$ cat src/rtl/hazard_pkg.sv
// Shared constants for the pipeline hazard/stall controller: FSM encoding,
// register-field width, stall lengths and the source-register match helper.
package hazard_pkg;

   localparam logic [1:0] RUN      = 2'd0;
   localparam logic [1:0] STALL    = 2'd1;
   localparam logic [1:0] MEM_WAIT = 2'd2;

   localparam int REG_W = 5;

   localparam logic [1:0] LOAD_USE_STALLS    = 2'd1;
   localparam logic [1:0] BRANCH_LOAD_STALLS = 2'd2;

   // $zero never carries a dependency; rt only counts when the ID instruction reads it
   function automatic logic srcMatch(input logic [REG_W-1:0] dst,
                                     input logic [REG_W-1:0] rs,
                                     input logic [REG_W-1:0] rt,
                                     input logic             usesRt);
      return (dst != '0) && ((dst == rs) || (usesRt && (dst == rt)));
   endfunction

endpackage

$ cat src/rtl/hazard_stall_controller_if.sv
// Pipeline-side signal bundle of the hazard controller: ID/EX/MEM fields and
// flags toward the controller, stall/flush/freeze controls back to the datapath.
interface hazard_stall_controller_if;
   import hazard_pkg::*;

   logic [REG_W-1:0] ID_rs;
   logic [REG_W-1:0] ID_rt;
   logic             ID_UsesRt;
   logic             ID_Branch;
   logic             BranchTaken;
   logic             EX_MemRead;
   logic             EX_RegWrite;
   logic [REG_W-1:0] EX_WriteReg;
   logic             MEM_MemRead;
   logic [REG_W-1:0] MEM_WriteReg;
   logic             MemReq;
   logic             MemReady;

   logic             PCWrite;
   logic             IFIDWrite;
   logic             IDEXBubble;
   logic             IFIDFlush;
   logic             PipeFreeze;
   logic             MemTimeout;

   modport master (
      output ID_rs, ID_rt, ID_UsesRt, ID_Branch, BranchTaken,
             EX_MemRead, EX_RegWrite, EX_WriteReg, MEM_MemRead, MEM_WriteReg,
             MemReq, MemReady,
      input  PCWrite, IFIDWrite, IDEXBubble, IFIDFlush, PipeFreeze, MemTimeout
   );

   modport slave (
      input  ID_rs, ID_rt, ID_UsesRt, ID_Branch, BranchTaken,
             EX_MemRead, EX_RegWrite, EX_WriteReg, MEM_MemRead, MEM_WriteReg,
             MemReq, MemReady,
      output PCWrite, IFIDWrite, IDEXBubble, IFIDFlush, PipeFreeze, MemTimeout
   );

endinterface

$ cat src/rtl/hazard_detect.sv
// Combinational hazard classifier: decides whether the ID instruction must
// stall and for how many cycles, given the EX and MEM destination registers.
module hazard_detect
   import hazard_pkg::*;
(
   input  logic [REG_W-1:0] idRs,
   input  logic [REG_W-1:0] idRt,
   input  logic             idUsesRt,
   input  logic             idBranch,
   input  logic             exMemRead,
   input  logic             exRegWrite,
   input  logic [REG_W-1:0] exWriteReg,
   input  logic             memMemRead,
   input  logic [REG_W-1:0] memWriteReg,
   output logic             hazard,
   output logic [1:0]       stallCnt
);

   logic exMatch;
   logic memMatch;

   always_comb begin
      exMatch  = srcMatch(exWriteReg, idRs, idRt, idUsesRt);
      memMatch = srcMatch(memWriteReg, idRs, idRt, idUsesRt);
      stallCnt = 2'd0;
      // a branch behind a load in EX waits for the load to clear MEM
      if (idBranch && exMemRead && exMatch)
         stallCnt = BRANCH_LOAD_STALLS;
      else if ((exMemRead && exMatch) ||
               (idBranch && exRegWrite && !exMemRead && exMatch) ||
               (idBranch && memMemRead && memMatch))
         stallCnt = LOAD_USE_STALLS;
   end

   assign hazard = (stallCnt != 2'd0);

endmodule

$ cat src/rtl/hazard_stall_controller.sv
// Hazard/stall sequencer for the 5-stage pipeline: load-use and branch stalls,
// taken-branch flush, memory-wait freeze with timeout. Define HAZARD_PERF_CNT_EN
// to add saturating StallCycles/FlushCount/FreezeCycles counters.
module hazard_stall_controller
   import hazard_pkg::*;
#(
   parameter int MEM_TIMEOUT = 16,
   parameter int TO_W        = 5
) (
   input  logic                      Clk,
   input  logic                      Reset,
   hazard_stall_controller_if.slave  hz
`ifdef HAZARD_PERF_CNT_EN
   ,
   output logic [31:0]               StallCycles,
   output logic [31:0]               FlushCount,
   output logic [31:0]               FreezeCycles
`endif
);

   logic [1:0]      state, nextState;
   logic [1:0]      retState, nextRetState;
   logic [1:0]      stallCnt, nextStallCnt;
   logic [1:0]      detCnt;
   logic [TO_W-1:0] timeoutCnt, nextTimeoutCnt;
   logic            memTimeoutQ, nextMemTimeout;
   logic            hazard, memMiss, timeoutHit;
   logic            pcWrite, ifidWrite, bubble, flush, freeze;

   hazard_detect uDetect (
      .idRs        (hz.ID_rs),
      .idRt        (hz.ID_rt),
      .idUsesRt    (hz.ID_UsesRt),
      .idBranch    (hz.ID_Branch),
      .exMemRead   (hz.EX_MemRead),
      .exRegWrite  (hz.EX_RegWrite),
      .exWriteReg  (hz.EX_WriteReg),
      .memMemRead  (hz.MEM_MemRead),
      .memWriteReg (hz.MEM_WriteReg),
      .hazard      (hazard),
      .stallCnt    (detCnt)
   );

   assign memMiss    = hz.MemReq && !hz.MemReady;
   assign timeoutHit = (timeoutCnt == TO_W'(MEM_TIMEOUT - 1));

   always_comb begin
      nextState      = state;
      nextRetState   = retState;
      nextStallCnt   = stallCnt;
      nextTimeoutCnt = timeoutCnt;
      nextMemTimeout = memTimeoutQ;
      pcWrite        = 1'b1;
      ifidWrite      = 1'b1;
      bubble         = 1'b0;
      flush          = 1'b0;
      freeze         = 1'b0;
      case (state)
         RUN: begin
            if (memMiss) begin
               freeze         = 1'b1;
               pcWrite        = 1'b0;
               ifidWrite      = 1'b0;
               nextState      = MEM_WAIT;
               nextRetState   = RUN;
               nextTimeoutCnt = '0;
            end else if (hazard) begin
               pcWrite   = 1'b0;
               ifidWrite = 1'b0;
               bubble    = 1'b1;
               if (detCnt == BRANCH_LOAD_STALLS) begin
                  nextStallCnt = detCnt - 2'd1;
                  nextState    = STALL;
               end
            end else if (hz.ID_Branch && hz.BranchTaken) begin
               flush = 1'b1;
            end
         end
         STALL: begin
            if (memMiss) begin
               freeze         = 1'b1;
               pcWrite        = 1'b0;
               ifidWrite      = 1'b0;
               nextState      = MEM_WAIT;
               nextRetState   = STALL;
               nextTimeoutCnt = '0;
            end else begin
               // branch operands are still in flight, so BranchTaken is not trusted here
               pcWrite      = 1'b0;
               ifidWrite    = 1'b0;
               bubble       = 1'b1;
               nextStallCnt = (stallCnt == 2'd0) ? 2'd0 : stallCnt - 2'd1;
               if (stallCnt <= 2'd1)
                  nextState = RUN;
            end
         end
         MEM_WAIT: begin
            pcWrite   = 1'b0;
            ifidWrite = 1'b0;
            freeze    = !hz.MemReady;
            if (hz.MemReady) begin
               nextState = retState;
            end else if (timeoutHit) begin
               nextState      = RUN;
               nextStallCnt   = 2'd0;
               nextMemTimeout = 1'b1;
            end else begin
               nextTimeoutCnt = timeoutCnt + 1'b1;
            end
         end
         default: nextState = RUN;
      endcase
      // reset values must show immediately, not only after the registers settle
      if (!Reset) begin
         pcWrite   = 1'b1;
         ifidWrite = 1'b1;
         bubble    = 1'b0;
         flush     = 1'b0;
         freeze    = 1'b0;
      end
   end

   always_ff @(posedge Clk or negedge Reset) begin
      if (!Reset) begin
         state       <= RUN;
         retState    <= RUN;
         stallCnt    <= 2'd0;
         timeoutCnt  <= '0;
         memTimeoutQ <= 1'b0;
      end else begin
         state       <= nextState;
         retState    <= nextRetState;
         stallCnt    <= nextStallCnt;
         timeoutCnt  <= nextTimeoutCnt;
         memTimeoutQ <= nextMemTimeout;
      end
   end

   assign hz.PCWrite    = pcWrite;
   assign hz.IFIDWrite  = ifidWrite;
   assign hz.IDEXBubble = bubble;
   assign hz.IFIDFlush  = flush;
   assign hz.PipeFreeze = freeze;
   assign hz.MemTimeout = memTimeoutQ;

`ifdef HAZARD_PERF_CNT_EN
   always_ff @(posedge Clk or negedge Reset) begin
      if (!Reset) begin
         StallCycles  <= '0;
         FlushCount   <= '0;
         FreezeCycles <= '0;
      end else begin
         if (bubble && (StallCycles != '1))
            StallCycles <= StallCycles + 32'd1;
         if (flush && (FlushCount != '1))
            FlushCount <= FlushCount + 32'd1;
         if (freeze && (FreezeCycles != '1))
            FreezeCycles <= FreezeCycles + 32'd1;
      end
   end
`endif

endmodule

$ cat src/flat_wrapper.sv
// flat-port wrapper written by rule: the top's interface ports become plain ports
module hazard_stall_controller_flat import hazard_pkg::*;
#(
   parameter int MEM_TIMEOUT = 16,
   parameter int TO_W        = 5
)
  (Clk, Reset, hz_ID_rs, hz_ID_rt, hz_ID_UsesRt, hz_ID_Branch, hz_BranchTaken, hz_EX_MemRead, hz_EX_RegWrite, hz_EX_WriteReg, hz_MEM_MemRead, hz_MEM_WriteReg, hz_MemReq, hz_MemReady, hz_PCWrite, hz_IFIDWrite, hz_IDEXBubble, hz_IFIDFlush, hz_PipeFreeze, hz_MemTimeout);
  hazard_stall_controller_if hz_i ();
  input  logic Clk;
  input  logic Reset;
  input wire logic [$bits(hz_i.ID_rs)-1:0] hz_ID_rs;
  input wire logic [$bits(hz_i.ID_rt)-1:0] hz_ID_rt;
  input wire logic [$bits(hz_i.ID_UsesRt)-1:0] hz_ID_UsesRt;
  input wire logic [$bits(hz_i.ID_Branch)-1:0] hz_ID_Branch;
  input wire logic [$bits(hz_i.BranchTaken)-1:0] hz_BranchTaken;
  input wire logic [$bits(hz_i.EX_MemRead)-1:0] hz_EX_MemRead;
  input wire logic [$bits(hz_i.EX_RegWrite)-1:0] hz_EX_RegWrite;
  input wire logic [$bits(hz_i.EX_WriteReg)-1:0] hz_EX_WriteReg;
  input wire logic [$bits(hz_i.MEM_MemRead)-1:0] hz_MEM_MemRead;
  input wire logic [$bits(hz_i.MEM_WriteReg)-1:0] hz_MEM_WriteReg;
  input wire logic [$bits(hz_i.MemReq)-1:0] hz_MemReq;
  input wire logic [$bits(hz_i.MemReady)-1:0] hz_MemReady;
  output wire logic [$bits(hz_i.PCWrite)-1:0] hz_PCWrite;
  output wire logic [$bits(hz_i.IFIDWrite)-1:0] hz_IFIDWrite;
  output wire logic [$bits(hz_i.IDEXBubble)-1:0] hz_IDEXBubble;
  output wire logic [$bits(hz_i.IFIDFlush)-1:0] hz_IFIDFlush;
  output wire logic [$bits(hz_i.PipeFreeze)-1:0] hz_PipeFreeze;
  output wire logic [$bits(hz_i.MemTimeout)-1:0] hz_MemTimeout;
  assign hz_i.ID_rs = hz_ID_rs;
  assign hz_i.ID_rt = hz_ID_rt;
  assign hz_i.ID_UsesRt = hz_ID_UsesRt;
  assign hz_i.ID_Branch = hz_ID_Branch;
  assign hz_i.BranchTaken = hz_BranchTaken;
  assign hz_i.EX_MemRead = hz_EX_MemRead;
  assign hz_i.EX_RegWrite = hz_EX_RegWrite;
  assign hz_i.EX_WriteReg = hz_EX_WriteReg;
  assign hz_i.MEM_MemRead = hz_MEM_MemRead;
  assign hz_i.MEM_WriteReg = hz_MEM_WriteReg;
  assign hz_i.MemReq = hz_MemReq;
  assign hz_i.MemReady = hz_MemReady;
  assign hz_PCWrite = hz_i.PCWrite;
  assign hz_IFIDWrite = hz_i.IFIDWrite;
  assign hz_IDEXBubble = hz_i.IDEXBubble;
  assign hz_IFIDFlush = hz_i.IFIDFlush;
  assign hz_PipeFreeze = hz_i.PipeFreeze;
  assign hz_MemTimeout = hz_i.MemTimeout;
  hazard_stall_controller #(.MEM_TIMEOUT(MEM_TIMEOUT), .TO_W(TO_W)) u_core (.Clk(Clk), .Reset(Reset), .hz(hz_i));
endmodule
$ cat config.mk
export PLATFORM = asap7
export DESIGN_NAME = hazard_stall_controller_flat
export DESIGN_NICKNAME = d
export VERILOG_FILES = /design/src/rtl/hazard_pkg.sv /design/src/rtl/hazard_stall_controller_if.sv /design/src/rtl/hazard_detect.sv /design/src/rtl/hazard_stall_controller.sv /design/src/flat_wrapper.sv
export SDC_FILE = /design/constraint.sdc
export NUM_CORES = 1
export LEC_CHECK = 0
export BUFFER_PORTS_ARGS = -buffer_cell BUFx2_ASAP7_75t_R
export CORE_MARGIN = 1.5
export CORE_UTILIZATION = 30
export CORNER = BC
export DETAILED_ROUTE_END_ITERATION = 10
export PLACE_DENSITY_LB_ADDON = 0.3
export SYNTH_ARGS = -nofsm -noshare
export SYNTH_HDL_FRONTEND = slang
export SYNTH_SLANG_ARGS = --single-unit
$ cat constraint.sdc
# times in ps, capacitances in fF
create_clock -name Clk -period 429 [get_ports Clk]
set_input_delay 21.45 -clock Clk [delete_from_list [all_inputs] [get_ports Clk]]
set_output_delay 21.45 -clock Clk [all_outputs]
set_load 2 [all_outputs]
==> results of run 1 <==
## final cells by class
type | count | area share (%)
clock buffers | 4 | 1.44
inverters | 15 | 3.24
multi-input cells | 85 | 51.9
flip-flops and latches | 11 | 20.6
well taps | 52 | 7.48
tie cells | 11 | 2.37
repair buffers | 36 | 12.9
## where the power goes
part           internal, mW  total [mW]  switching [mW]
logic                0.0405      0.0706          0.0300
registers            0.0416      0.0546          0.0129
clock network        0.0124      0.0262          0.0138
## worst max-delay path: stages, from the launching register on
cell	delay, ps
DFFASRHQNx1	72
INVx1	30
AND3x1	30
AO32x1	29
AO211x2	22
OA21x2	16
## worst paths after layout
path,start,to,depth (start not counted)
setup / recovery,u_core.state[1],u_core.stallCnt[0],5
hold / removal,Reset,u_core.state[0],2
setup reg to reg,u_core.state[1],u_core.stallCnt[0],5
hold reg to reg,u_core.timeoutCnt[4],u_core.timeoutCnt[4],1
max in group asynchronous,Reset,u_core.timeoutCnt[2],2
min in group Clk,hz_MemReq,u_core.state[0],3
## metrics by stage
step | hold slack, ps | utilization, %
CTS | 5.64 | 39.9
floorplan | 4.55 | -
global route | 5.71 | 39.9
finish | 5.04 | 39.9
global placement | 26.0 | 39.2
detailed placement | 26.0 | 39.2
## cells by family (layout without fill, tap and decap cells)
logic type	after synthesis	count (layout)	synth area share, %
other cells	1	11	0.275
xor+xnor	21	21	21.2
buf+inv	20	55	7.42
flops	11	11	26.2
simple gates	36	36	23.3
compound gates	28	28	21.7
## cells in the final DEF, fill, tap and decap left out, drive strengths merged
| master | n |
|---|---|
| OA21 | 5 |
| XNOR2 | 21 |
| AO221 | 1 |
| NAND2 | 5 |
| AND2 | 6 |
| TIEHI | 11 |
| INV | 15 |
| DFFASRHQN | 11 |
| AND4 | 2 |
| BUF | 40 |
| AOI21 | 3 |
| AO32 | 4 |
| NOR3 | 1 |
| NOR2 | 4 |
| AO33 | 1 |
| AOI22 | 1 |
| OR5 | 2 |
| AND5 | 3 |
| AO21 | 6 |
| OR3 | 2 |
| OAI21 | 3 |
| OR2 | 1 |
| AND3 | 10 |
| OA211 | 1 |
| AO211 | 2 |
| AO31 | 1 |
## per-layer routing
layer | global-route usage (%) | wire [um]
M3 | 8.51 | 184
M7 | 0 | 0
M5 | 2.88 | 33
M4 | 0.781 | 19
M2 | 7.54 | 113
M6 | 0 | 0
## what timing repair did
item	4_1_cts	5_1_grt
hold buffers	1	0
endpoints found under the hold margin	11	0
resized for setup	0	0
## sequential cells by signal, summed over array words and instances, names as in the netlist
signal,count
u_core.retState,1
u_core.hz.MemTimeout,1
u_core.stallCnt,2
u_core.state,2
u_core.timeoutCnt,5
==> run_results.csv, run 1 <==
group,metric,value,unit
timing,fin_ws,218,ps
timing,tightest_slew,74.1,ps
flow_run,drv_cap,0,
die,start_util,31.3,%
cells_and_area,finalNetCount,193,
drt,ant_nets,0,
logic_synthesis,synthArstFlopShare,100,%
logic_synthesis,syn_inst,117,
timing,slew_headroom,76.9,%
cells_and_area,stdcell_count,214,
power_and_ir_drop,vdd.ir_drop.worst,1.13,mV
logic_synthesis,synth_seq_area_share,26.2,%
clocking,clk_path_buf_depth,2,
global_route,gr-usage-all-layers,4.06,%
setup_path,crit_path_end_kind,"flop",
hold_path,hp-class,"input port to asynchronous set/reset pin",
logic_synthesis,yosys.area.top_type,"DFFASRHQNx1",
drt,num_vias,1247,
setup_path,crit_fanout,12,
timing,max_freq,4740,MHz
global_route,grt_pass1_vias,1227,
cells_and_area,diodes,0,
die,die_y,10.3,um
logic_synthesis,synth_common_cells,"21 x XNOR2x2, 15 x INVx1, 11 x DFFASRHQNx1, 10 x AND3x1",
cells_and_area,regArea,4.17,um^2
die,die_area,106,um^2
clocking,cts-root-buf,"BUFx2",
cells_and_area,finalInstanceArea,20.3,um^2
clocking,cts_setup_buffers,0,
timing,rsz0062_at_grt,"false",
die,die_w,10.3,um
setup_path,cp.required,448,ps
placed_design,place_inst,209,
logic_synthesis,synthDistinctLibCells,29,
timing,slew_violations,0,
clocking,clkLatencyLatePin,30,ps
setup_path,critPathLaunchType,"flop",
drt,drtIter0Drc,26,
cells_and_area,drive_gt1_share,49.4,%
logic_synthesis,synth.avg_cell_area,0.136,um^2
die,fp-row-count,26,
logic_synthesis,synth.area.top_cells,"DFFASRHQNx1 26%, XNOR2x2 21%, AND3x1 5.5%, INVx1 4.1%, AND2x2 3.3%",
logic_synthesis,syn_area,15.9,um^2
cells_and_area,multi_input_area,10.5,um^2
die,core_area,50.8,um^2
power_and_ir_drop,static-leakage-power,11.2,nW
global_route,grt_start_max_net_pins,15,
placed_design,gp_congestion,0.509,
power_and_ir_drop,finalPower,0.151,mW
power_and_ir_drop,powerDensity,7470,nW/um^2
global_route,grt_pass1_wl,562,um
timing,finalSetupViolCount,0,
placed_design,dp_slack,221,ps
drt,finalWirelength,351,um
drt,drc,0,
clocking,clock_sinks,11,
global_route,grt_overflow,0,
setup_path,worst_ep_arrival_time,230,ps
placed_design,post_dp_cell_area,19.9,um^2
setup_path,path_class,"flop to flop",
drt,post_drt_wl_per_cell,1.64,um
clocking,cts.clk_slew.worst_paths,17,ps
logic_synthesis,yosysWarnings,1,
cells_and_area,area_growth,27.3,%
outcome,status,"completed",
cells_and_area,n_fill_cell,272,
clocking,cts_buffers,3,
timing,min_period_over_period,49.2,%
timing,finalSetupTns,0,ps
die,num_io_pins,36,
timing,fin_crit,211,ps
clocking,htreeDepth,1,
logic_synthesis,synth_flop_cell,"DFFASRHQNx1",
logic_synthesis,yosysTopAreaCellShare,26.2,%
clocking,cts_tree,"done",
placed_design,dp_hpwl,307,um
placed_design,io_buffers,35,
drt,viasPerCell,5.83,
setup_path,r2r_slack,218,ps
timing,skew,2.31,ps
timing,hold_violations,0,
drt,drtPass1Iterations,2,
logic_synthesis,ys_seq_elements,11,
logic_synthesis,synth.most_common_cell,"XNOR2x2",
(Power assumes the default switching activity.)
==> inputs of run 2 (changes only) <==
- clock period: 429 -> 210 ps (I/O delays scaled with it)
==> run 2 against run 1 <==
Die area did not move. First-iteration DRC count fell by 73%. Final cell count increased by 1.9%. Clock skew down 0.22 ps. Wire length rose by 4.3%. Clock-buffer cell count did not move. Maximum frequency rose by 16%. Critical endpoint unchanged. Power is 110% higher. Global-route usage increased by 0.27 points. Critical path type unchanged. Setup slack worse by 190 ps. Sequential power up 87%.
==> run_results.csv, run 2 (synthesis results as in run 1) <==
group,metric,value,unit
drt,finalWirelength,366,um
power_and_ir_drop,powerDensity,15200,nW/um^2
timing,min_period_over_period,86.5,%
timing,max_freq,5510,MHz
setup_path,r2r_start,"u_core.timeoutCnt[1]",
timing,tightest_slew,44.2,ps
drt,drtPass1Iterations,2,
cells_and_area,final_util,40.6,%
drt,wl_m3,193,um
die,die_w,10.3,um
cells_and_area,area_growth,29.4,%
die,start_util,31.3,%
cells_and_area,final_cell_mix,"41 x BUFx2, 21 x XNOR2x2, 15 x INVx1, 11 x DFFASRHQNx1, 11 x TIEHIx1",
hold_path,worstHoldStart,"hz_MemReq",
power_and_ir_drop,p_seq_share,32.6,%
setup_path,crit_fanout,4,
die,core_area,50.8,um^2
global_route,gr-usage-all-layers,4.33,%
hold_path,hp-class,"input port to flop",
clocking,ctsResizeCount,0,
drt,drtIter0Drc,7,
placed_design,gp_congestion,0.507,
outcome,status,"completed",
placed_design,io_buffers,35,
timing,fin_crit,182,ps
setup_path,path_class,"flop to flop",
clocking,cts_buffers,3,
power_and_ir_drop,vdd.ir_drop.worst,2.60,mV
power_and_ir_drop,power.switching,0.115,mW
setup_path,reg2reg_to,"u_core.stallCnt[0]",
setup_path,worst_ep_arrival_time,199,ps
cells_and_area,diodes,0,
drt,viasPerCell,5.88,
cells_and_area,reg.largest.list,"u_core.timeoutCnt x5, u_core.stallCnt x2, u_core.state x2",
setup_path,cp.required,227,ps
die,num_io_pins,36,
timing,skew,2.09,ps
timing,hold_violations,0,
clocking,cts-root-buf,"BUFx2",
clocking,clk_path_buf_depth,2,
die,die_area,106,um^2
cells_and_area,largest_reg_flops,5,
drt,num_vias,1282,
timing,slew_violations,0,
timing,slew_headroom,86.2,%
hold_path,hold_depth,3,
timing,rsz0062_at_grt,"false",
power_and_ir_drop,static-leakage-power,11.6,nW
clocking,clkLatencyLatePin,30,ps
timing,finalSetupTns,0,ps
flow_run,drv_cap,0,
placed_design,post_dp_cell_area,20.2,um^2
drt,post_drt_wl_per_cell,1.68,um
die,die_y,10.3,um
power_and_ir_drop,swShare,36.7,%
setup_path,critPathLaunchType,"flop",
cells_and_area,final_common_cell,"BUFx2",
cells_and_area,finalNetCount,197,
cells_and_area,n_fill_cell,270,
setup_path,r2r_slack,28,ps
power_and_ir_drop,clkPwrFrac,16.5,%
global_route,grt_overflow,0,
placed_design,dp_hpwl,313,um
cells_and_area,largest_register,"u_core.timeoutCnt",
power_and_ir_drop,p_int,0.198,mW
drt,drc,0,
drt,ant_nets,0,
timing,finalSetupViolCount,0,
power_and_ir_drop,combPwrFrac,50.8,%
setup_path,ff2ff_path_depth,5,
global_route,grt_pass1_wl,603,um
clocking,cts_tree,"done",
setup_path,crit_path_end_kind,"flop",
die,fp-row-count,26,
global_route,grt_pass1_vias,1292,
global_route,grt_start_max_net_pins,12,
clocking,clock_sinks,11,
drt,m4_wirelength,23,um
drt,wl_m2,115,um
clocking,cts.clk_slew.worst_paths,16,ps
cells_and_area,drive_gt1_share,50.6,%
hold_path,min_to,"u_core.state[0]",
clocking,htreeDepth,1,
cells_and_area,finalInstanceArea,20.6,um^2
## run 2: changes by cell type in the layout (fill, tap and decap cells not counted), sizes merged
| cell | before | now |
|---|---|---|
| BUF | 40 | 44 |
## run 2: worst max-delay path by stage
stage,startpoint,end,cells after the start
2_1_floorplan,u_core.timeoutCnt[0],u_core.stallCnt[0],6
3_3_place_gp,u_core.timeoutCnt[1],u_core.stallCnt[1],5
3_5_place_dp,u_core.timeoutCnt[1],u_core.stallCnt[0],5
4_1_cts,u_core.timeoutCnt[1],u_core.stallCnt[0],5
5_1_grt,u_core.timeoutCnt[1],u_core.stallCnt[1],5
6_report,u_core.timeoutCnt[1],u_core.stallCnt[0],5
## run 2: area by class of cell
type | count | area, um^2 | share of cell area (%)
Multi-Input combinational cell | 85 | 10.5 | 51.1
Sequential cell | 11 | 4.17 | 20.2
Timing Repair Buffer | 40 | 2.96 | 14.4
Tap cell | 52 | 1.52 | 7.36
Inverter | 15 | 0.656 | 3.18
Tie cell | 11 | 0.481 | 2.34
Clock buffer | 4 | 0.292 | 1.42
## run 2: critical path, stage by stage (launching register included)
cell	delay, ps
DFFASRHQNx1	56
NOR3x2	18
AND3x1	27
AO32x1	30
AO211x2	22
OA21x2	15
## run 2: power by group through the flow
stage	sequential [mW]	clock, mW	combinational, mW
global placement	0.104	0	0.157
CTS	0.102	0.0527	0.160
floorplan	0.0998	0	0.133
global route	0.103	0.0553	0.166
finish	0.102	0.0519	0.159
detailed placement	0.104	0	0.159
## run 2: metal layers
metal  global-route usage [%]  up-vias  part of all wire, %
M4                       1.34       32                  6.3
M1                          -      493                    -
M2                       7.09      688                   31
M6                          0        0                    0
M3                       9.80       69                   53
M5                       2.73        0                  9.3
M7                          0        -                    0
## run 2: through the flow
stage	hold WS, ps	power [mW]	setup WS [ps]	cells
finish	6.51	0.314	28.4	218
global route	6.61	0.325	24.3	218
CTS	6.15	0.316	27.8	218
detailed placement	15.2	0.263	30.3	212
global placement	15.0	0.261	31.7	212
floorplan	-6.40	0.233	35.5	127
## run 2: timing repair
action / in CTS / in global routing
hold endpoints to repair: 11 / 0
hold buffers: 2 / 0
setup buffers: 0 / 0
==> inputs of run 3 (changes only) <==
- SETUP_SLACK_MARGIN: default -> 50.0
==> run 3 against run 2 <==
Die area unchanged. Power grew 7.5%. Global-route usage increased by 0.18 points. Setup slack better by 10 ps.
==> run_results.csv, run 3 (synthesis results as in run 1) <==
group,metric,value,unit
die,core_area,50.8,um^2
cells_and_area,finalNetCount,210,
timing,hold_violations,0,
hold_path,worstHoldStart,"hz_MemReq",
setup_path,crit_path_end_kind,"flop",
power_and_ir_drop,swShare,35.5,%
drt,wl_m3,207,um
clocking,clkLatencyLatePin,29,ps
global_route,grt_overflow,0,
power_and_ir_drop,power.switching,0.120,mW
power_and_ir_drop,static-leakage-power,13.8,nW
die,num_io_pins,36,
die,die_y,10.3,um
setup_path,startpoint,"u_core.timeoutCnt[1]",
power_and_ir_drop,powerDensity,15100,nW/um^2
clocking,clock_sinks,11,
global_route,grt_pass1_vias,1337,
global_route,grt_pass1_wl,624,um
drt,drc,0,
clocking,clk_path_buf_depth,2,
timing,min_period_over_period,81.5,%
global_route,gr-usage-all-layers,4.51,%
drt,drtIter0Drc,30,
drt,m4_wirelength,16,um
placed_design,io_buffers,35,
drt,post_drt_wl_per_cell,1.68,um
die,die_area,106,um^2
cells_and_area,area_growth,40.6,%
drt,wl_m2,129,um
die,fp-row-count,26,
timing,fin_crit,171,ps
power_and_ir_drop,clkPwrFrac,14.9,%
timing,finalSetupViolCount,0,
die,start_util,31.3,%
placed_design,dp_hpwl,319,um
outcome,status,"completed",
hold_path,hp-class,"input port to flop",
setup_path,r2r_start,"u_core.timeoutCnt[1]",
clocking,cts_tree,"done",
setup_path,crit_fanout,3,
setup_path,path_class,"flop to flop",
drt,drtPass1Iterations,2,
cells_and_area,largest_register,"u_core.timeoutCnt",
setup_path,worst_ep_arrival_time,189,ps
die,die_w,10.3,um
clocking,cts.clk_slew.worst_paths,14,ps
drt,viasPerCell,5.64,
clocking,cts-root-buf,"BUFx2",
drt,finalWirelength,388,um
placed_design,gp_congestion,0.553,
global_route,grt_start_max_net_pins,12,
drt,ant_nets,0,
timing,slew_violations,0,
clocking,cts_buffers,3,
cells_and_area,diodes,0,
timing,whs,9.66,ps
timing,tightest_slew,40.4,ps
power_and_ir_drop,p_int,0.217,mW
cells_and_area,largest_reg_flops,5,
timing,slew_headroom,87.4,%
power_and_ir_drop,vdd.ir_drop.worst,2.84,mV
cells_and_area,reg.largest.list,"u_core.timeoutCnt x5, u_core.stallCnt x2, u_core.state x2",
setup_path,critPathLaunchType,"flop",
drt,num_vias,1303,
timing,finalSetupTns,0,ps
cells_and_area,drive_gt1_share,57.5,%
cells_and_area,final_cell_mix,"33 x BUFx2, 21 x XNOR2x2, 21 x BUFx3, 12 x INVx1",
power_and_ir_drop,combPwrFrac,55.0,%
drt,top_layer_used,"M5",
timing,rsz0062_at_grt,"true",
cells_and_area,final_common_cell,"BUFx2",
clocking,htreeDepth,1,
flow_run,drv_cap,0,
timing,skew,1.46,ps
timing,max_freq,5840,MHz
power_and_ir_drop,p_seq_share,30.1,%
setup_path,cp.required,227,ps
run 3: worst paths after layout:
check	slack, ps	depth (start not counted)	to
worst max-delay path	39	5	u_core.stallCnt[1]
worst min-delay path	10	3	u_core.state[0]
worst max register to register	39	5	u_core.stallCnt[1]
worst min register to register	44	1	u_core.timeoutCnt[4]
max in group asynchronous	187	3	u_core.retState[0]
min in group asynchronous	11	3	u_core.hz.MemTimeout
run 3: final cells by class:
| class | count | area [um^2] |
|---|---|---|
| timing repair buffer | 53 | 4.39 |
| tie | 11 | 0.481 |
| clock buffer | 4 | 0.292 |
| fill | 277 | 28.4 |
| inverter | 15 | 0.700 |
| sequential | 11 | 4.17 |
| multi-input combinational | 85 | 10.8 |
| tap | 52 | 1.52 |
run 3: metrics by stage:
step                instance area, um^2  utilization [%]  cells  power [mW]  worst slack, ps
detailed placement                 20.3             40.0    212       0.264             31.3
finish                             22.4             44.1    231       0.337             38.8
floorplan                          16.5                -    127       0.234             40.0
CTS                                21.9             43.0    226       0.329             37.2
global placement                   20.3             40.0    212       0.262             32.8
global route                       22.4             44.1    231       0.350             34.2
run 3: critical path, cell delays in order, from the launching register on:
cell and delay, ps:
DFFASRHQNx1 55, NOR3x2 15, AND3x4 23, AO32x1 30, AOI21x1 15, OA21x2 18
run 3: routing by layer:
metal	vias up	track usage, %
M7	-	0
M3	62	10.0
M4	29	1.08
M2	693	7.97
M6	0	0
M5	0	2.73
M1	519	-
run 3: what timing repair did:
action,4_1_cts,5_1_grt
resized for setup,13,3
setup buffers,8,5
endpoints found under the hold margin,11,0
pin swaps,8,5
endpoints found under the setup margin,11,10
hold buffers,2,0
run 3: power by group through the flow:
stage	registers, mW	clock network (mW)	logic (mW)
2_1_floorplan	0.0999	0	0.134
5_1_grt	0.102	0.0547	0.193
3_5_place_dp	0.105	0	0.159
4_1_cts	0.102	0.0518	0.175
6_report	0.102	0.0501	0.185
3_3_place_gp	0.105	0	0.157
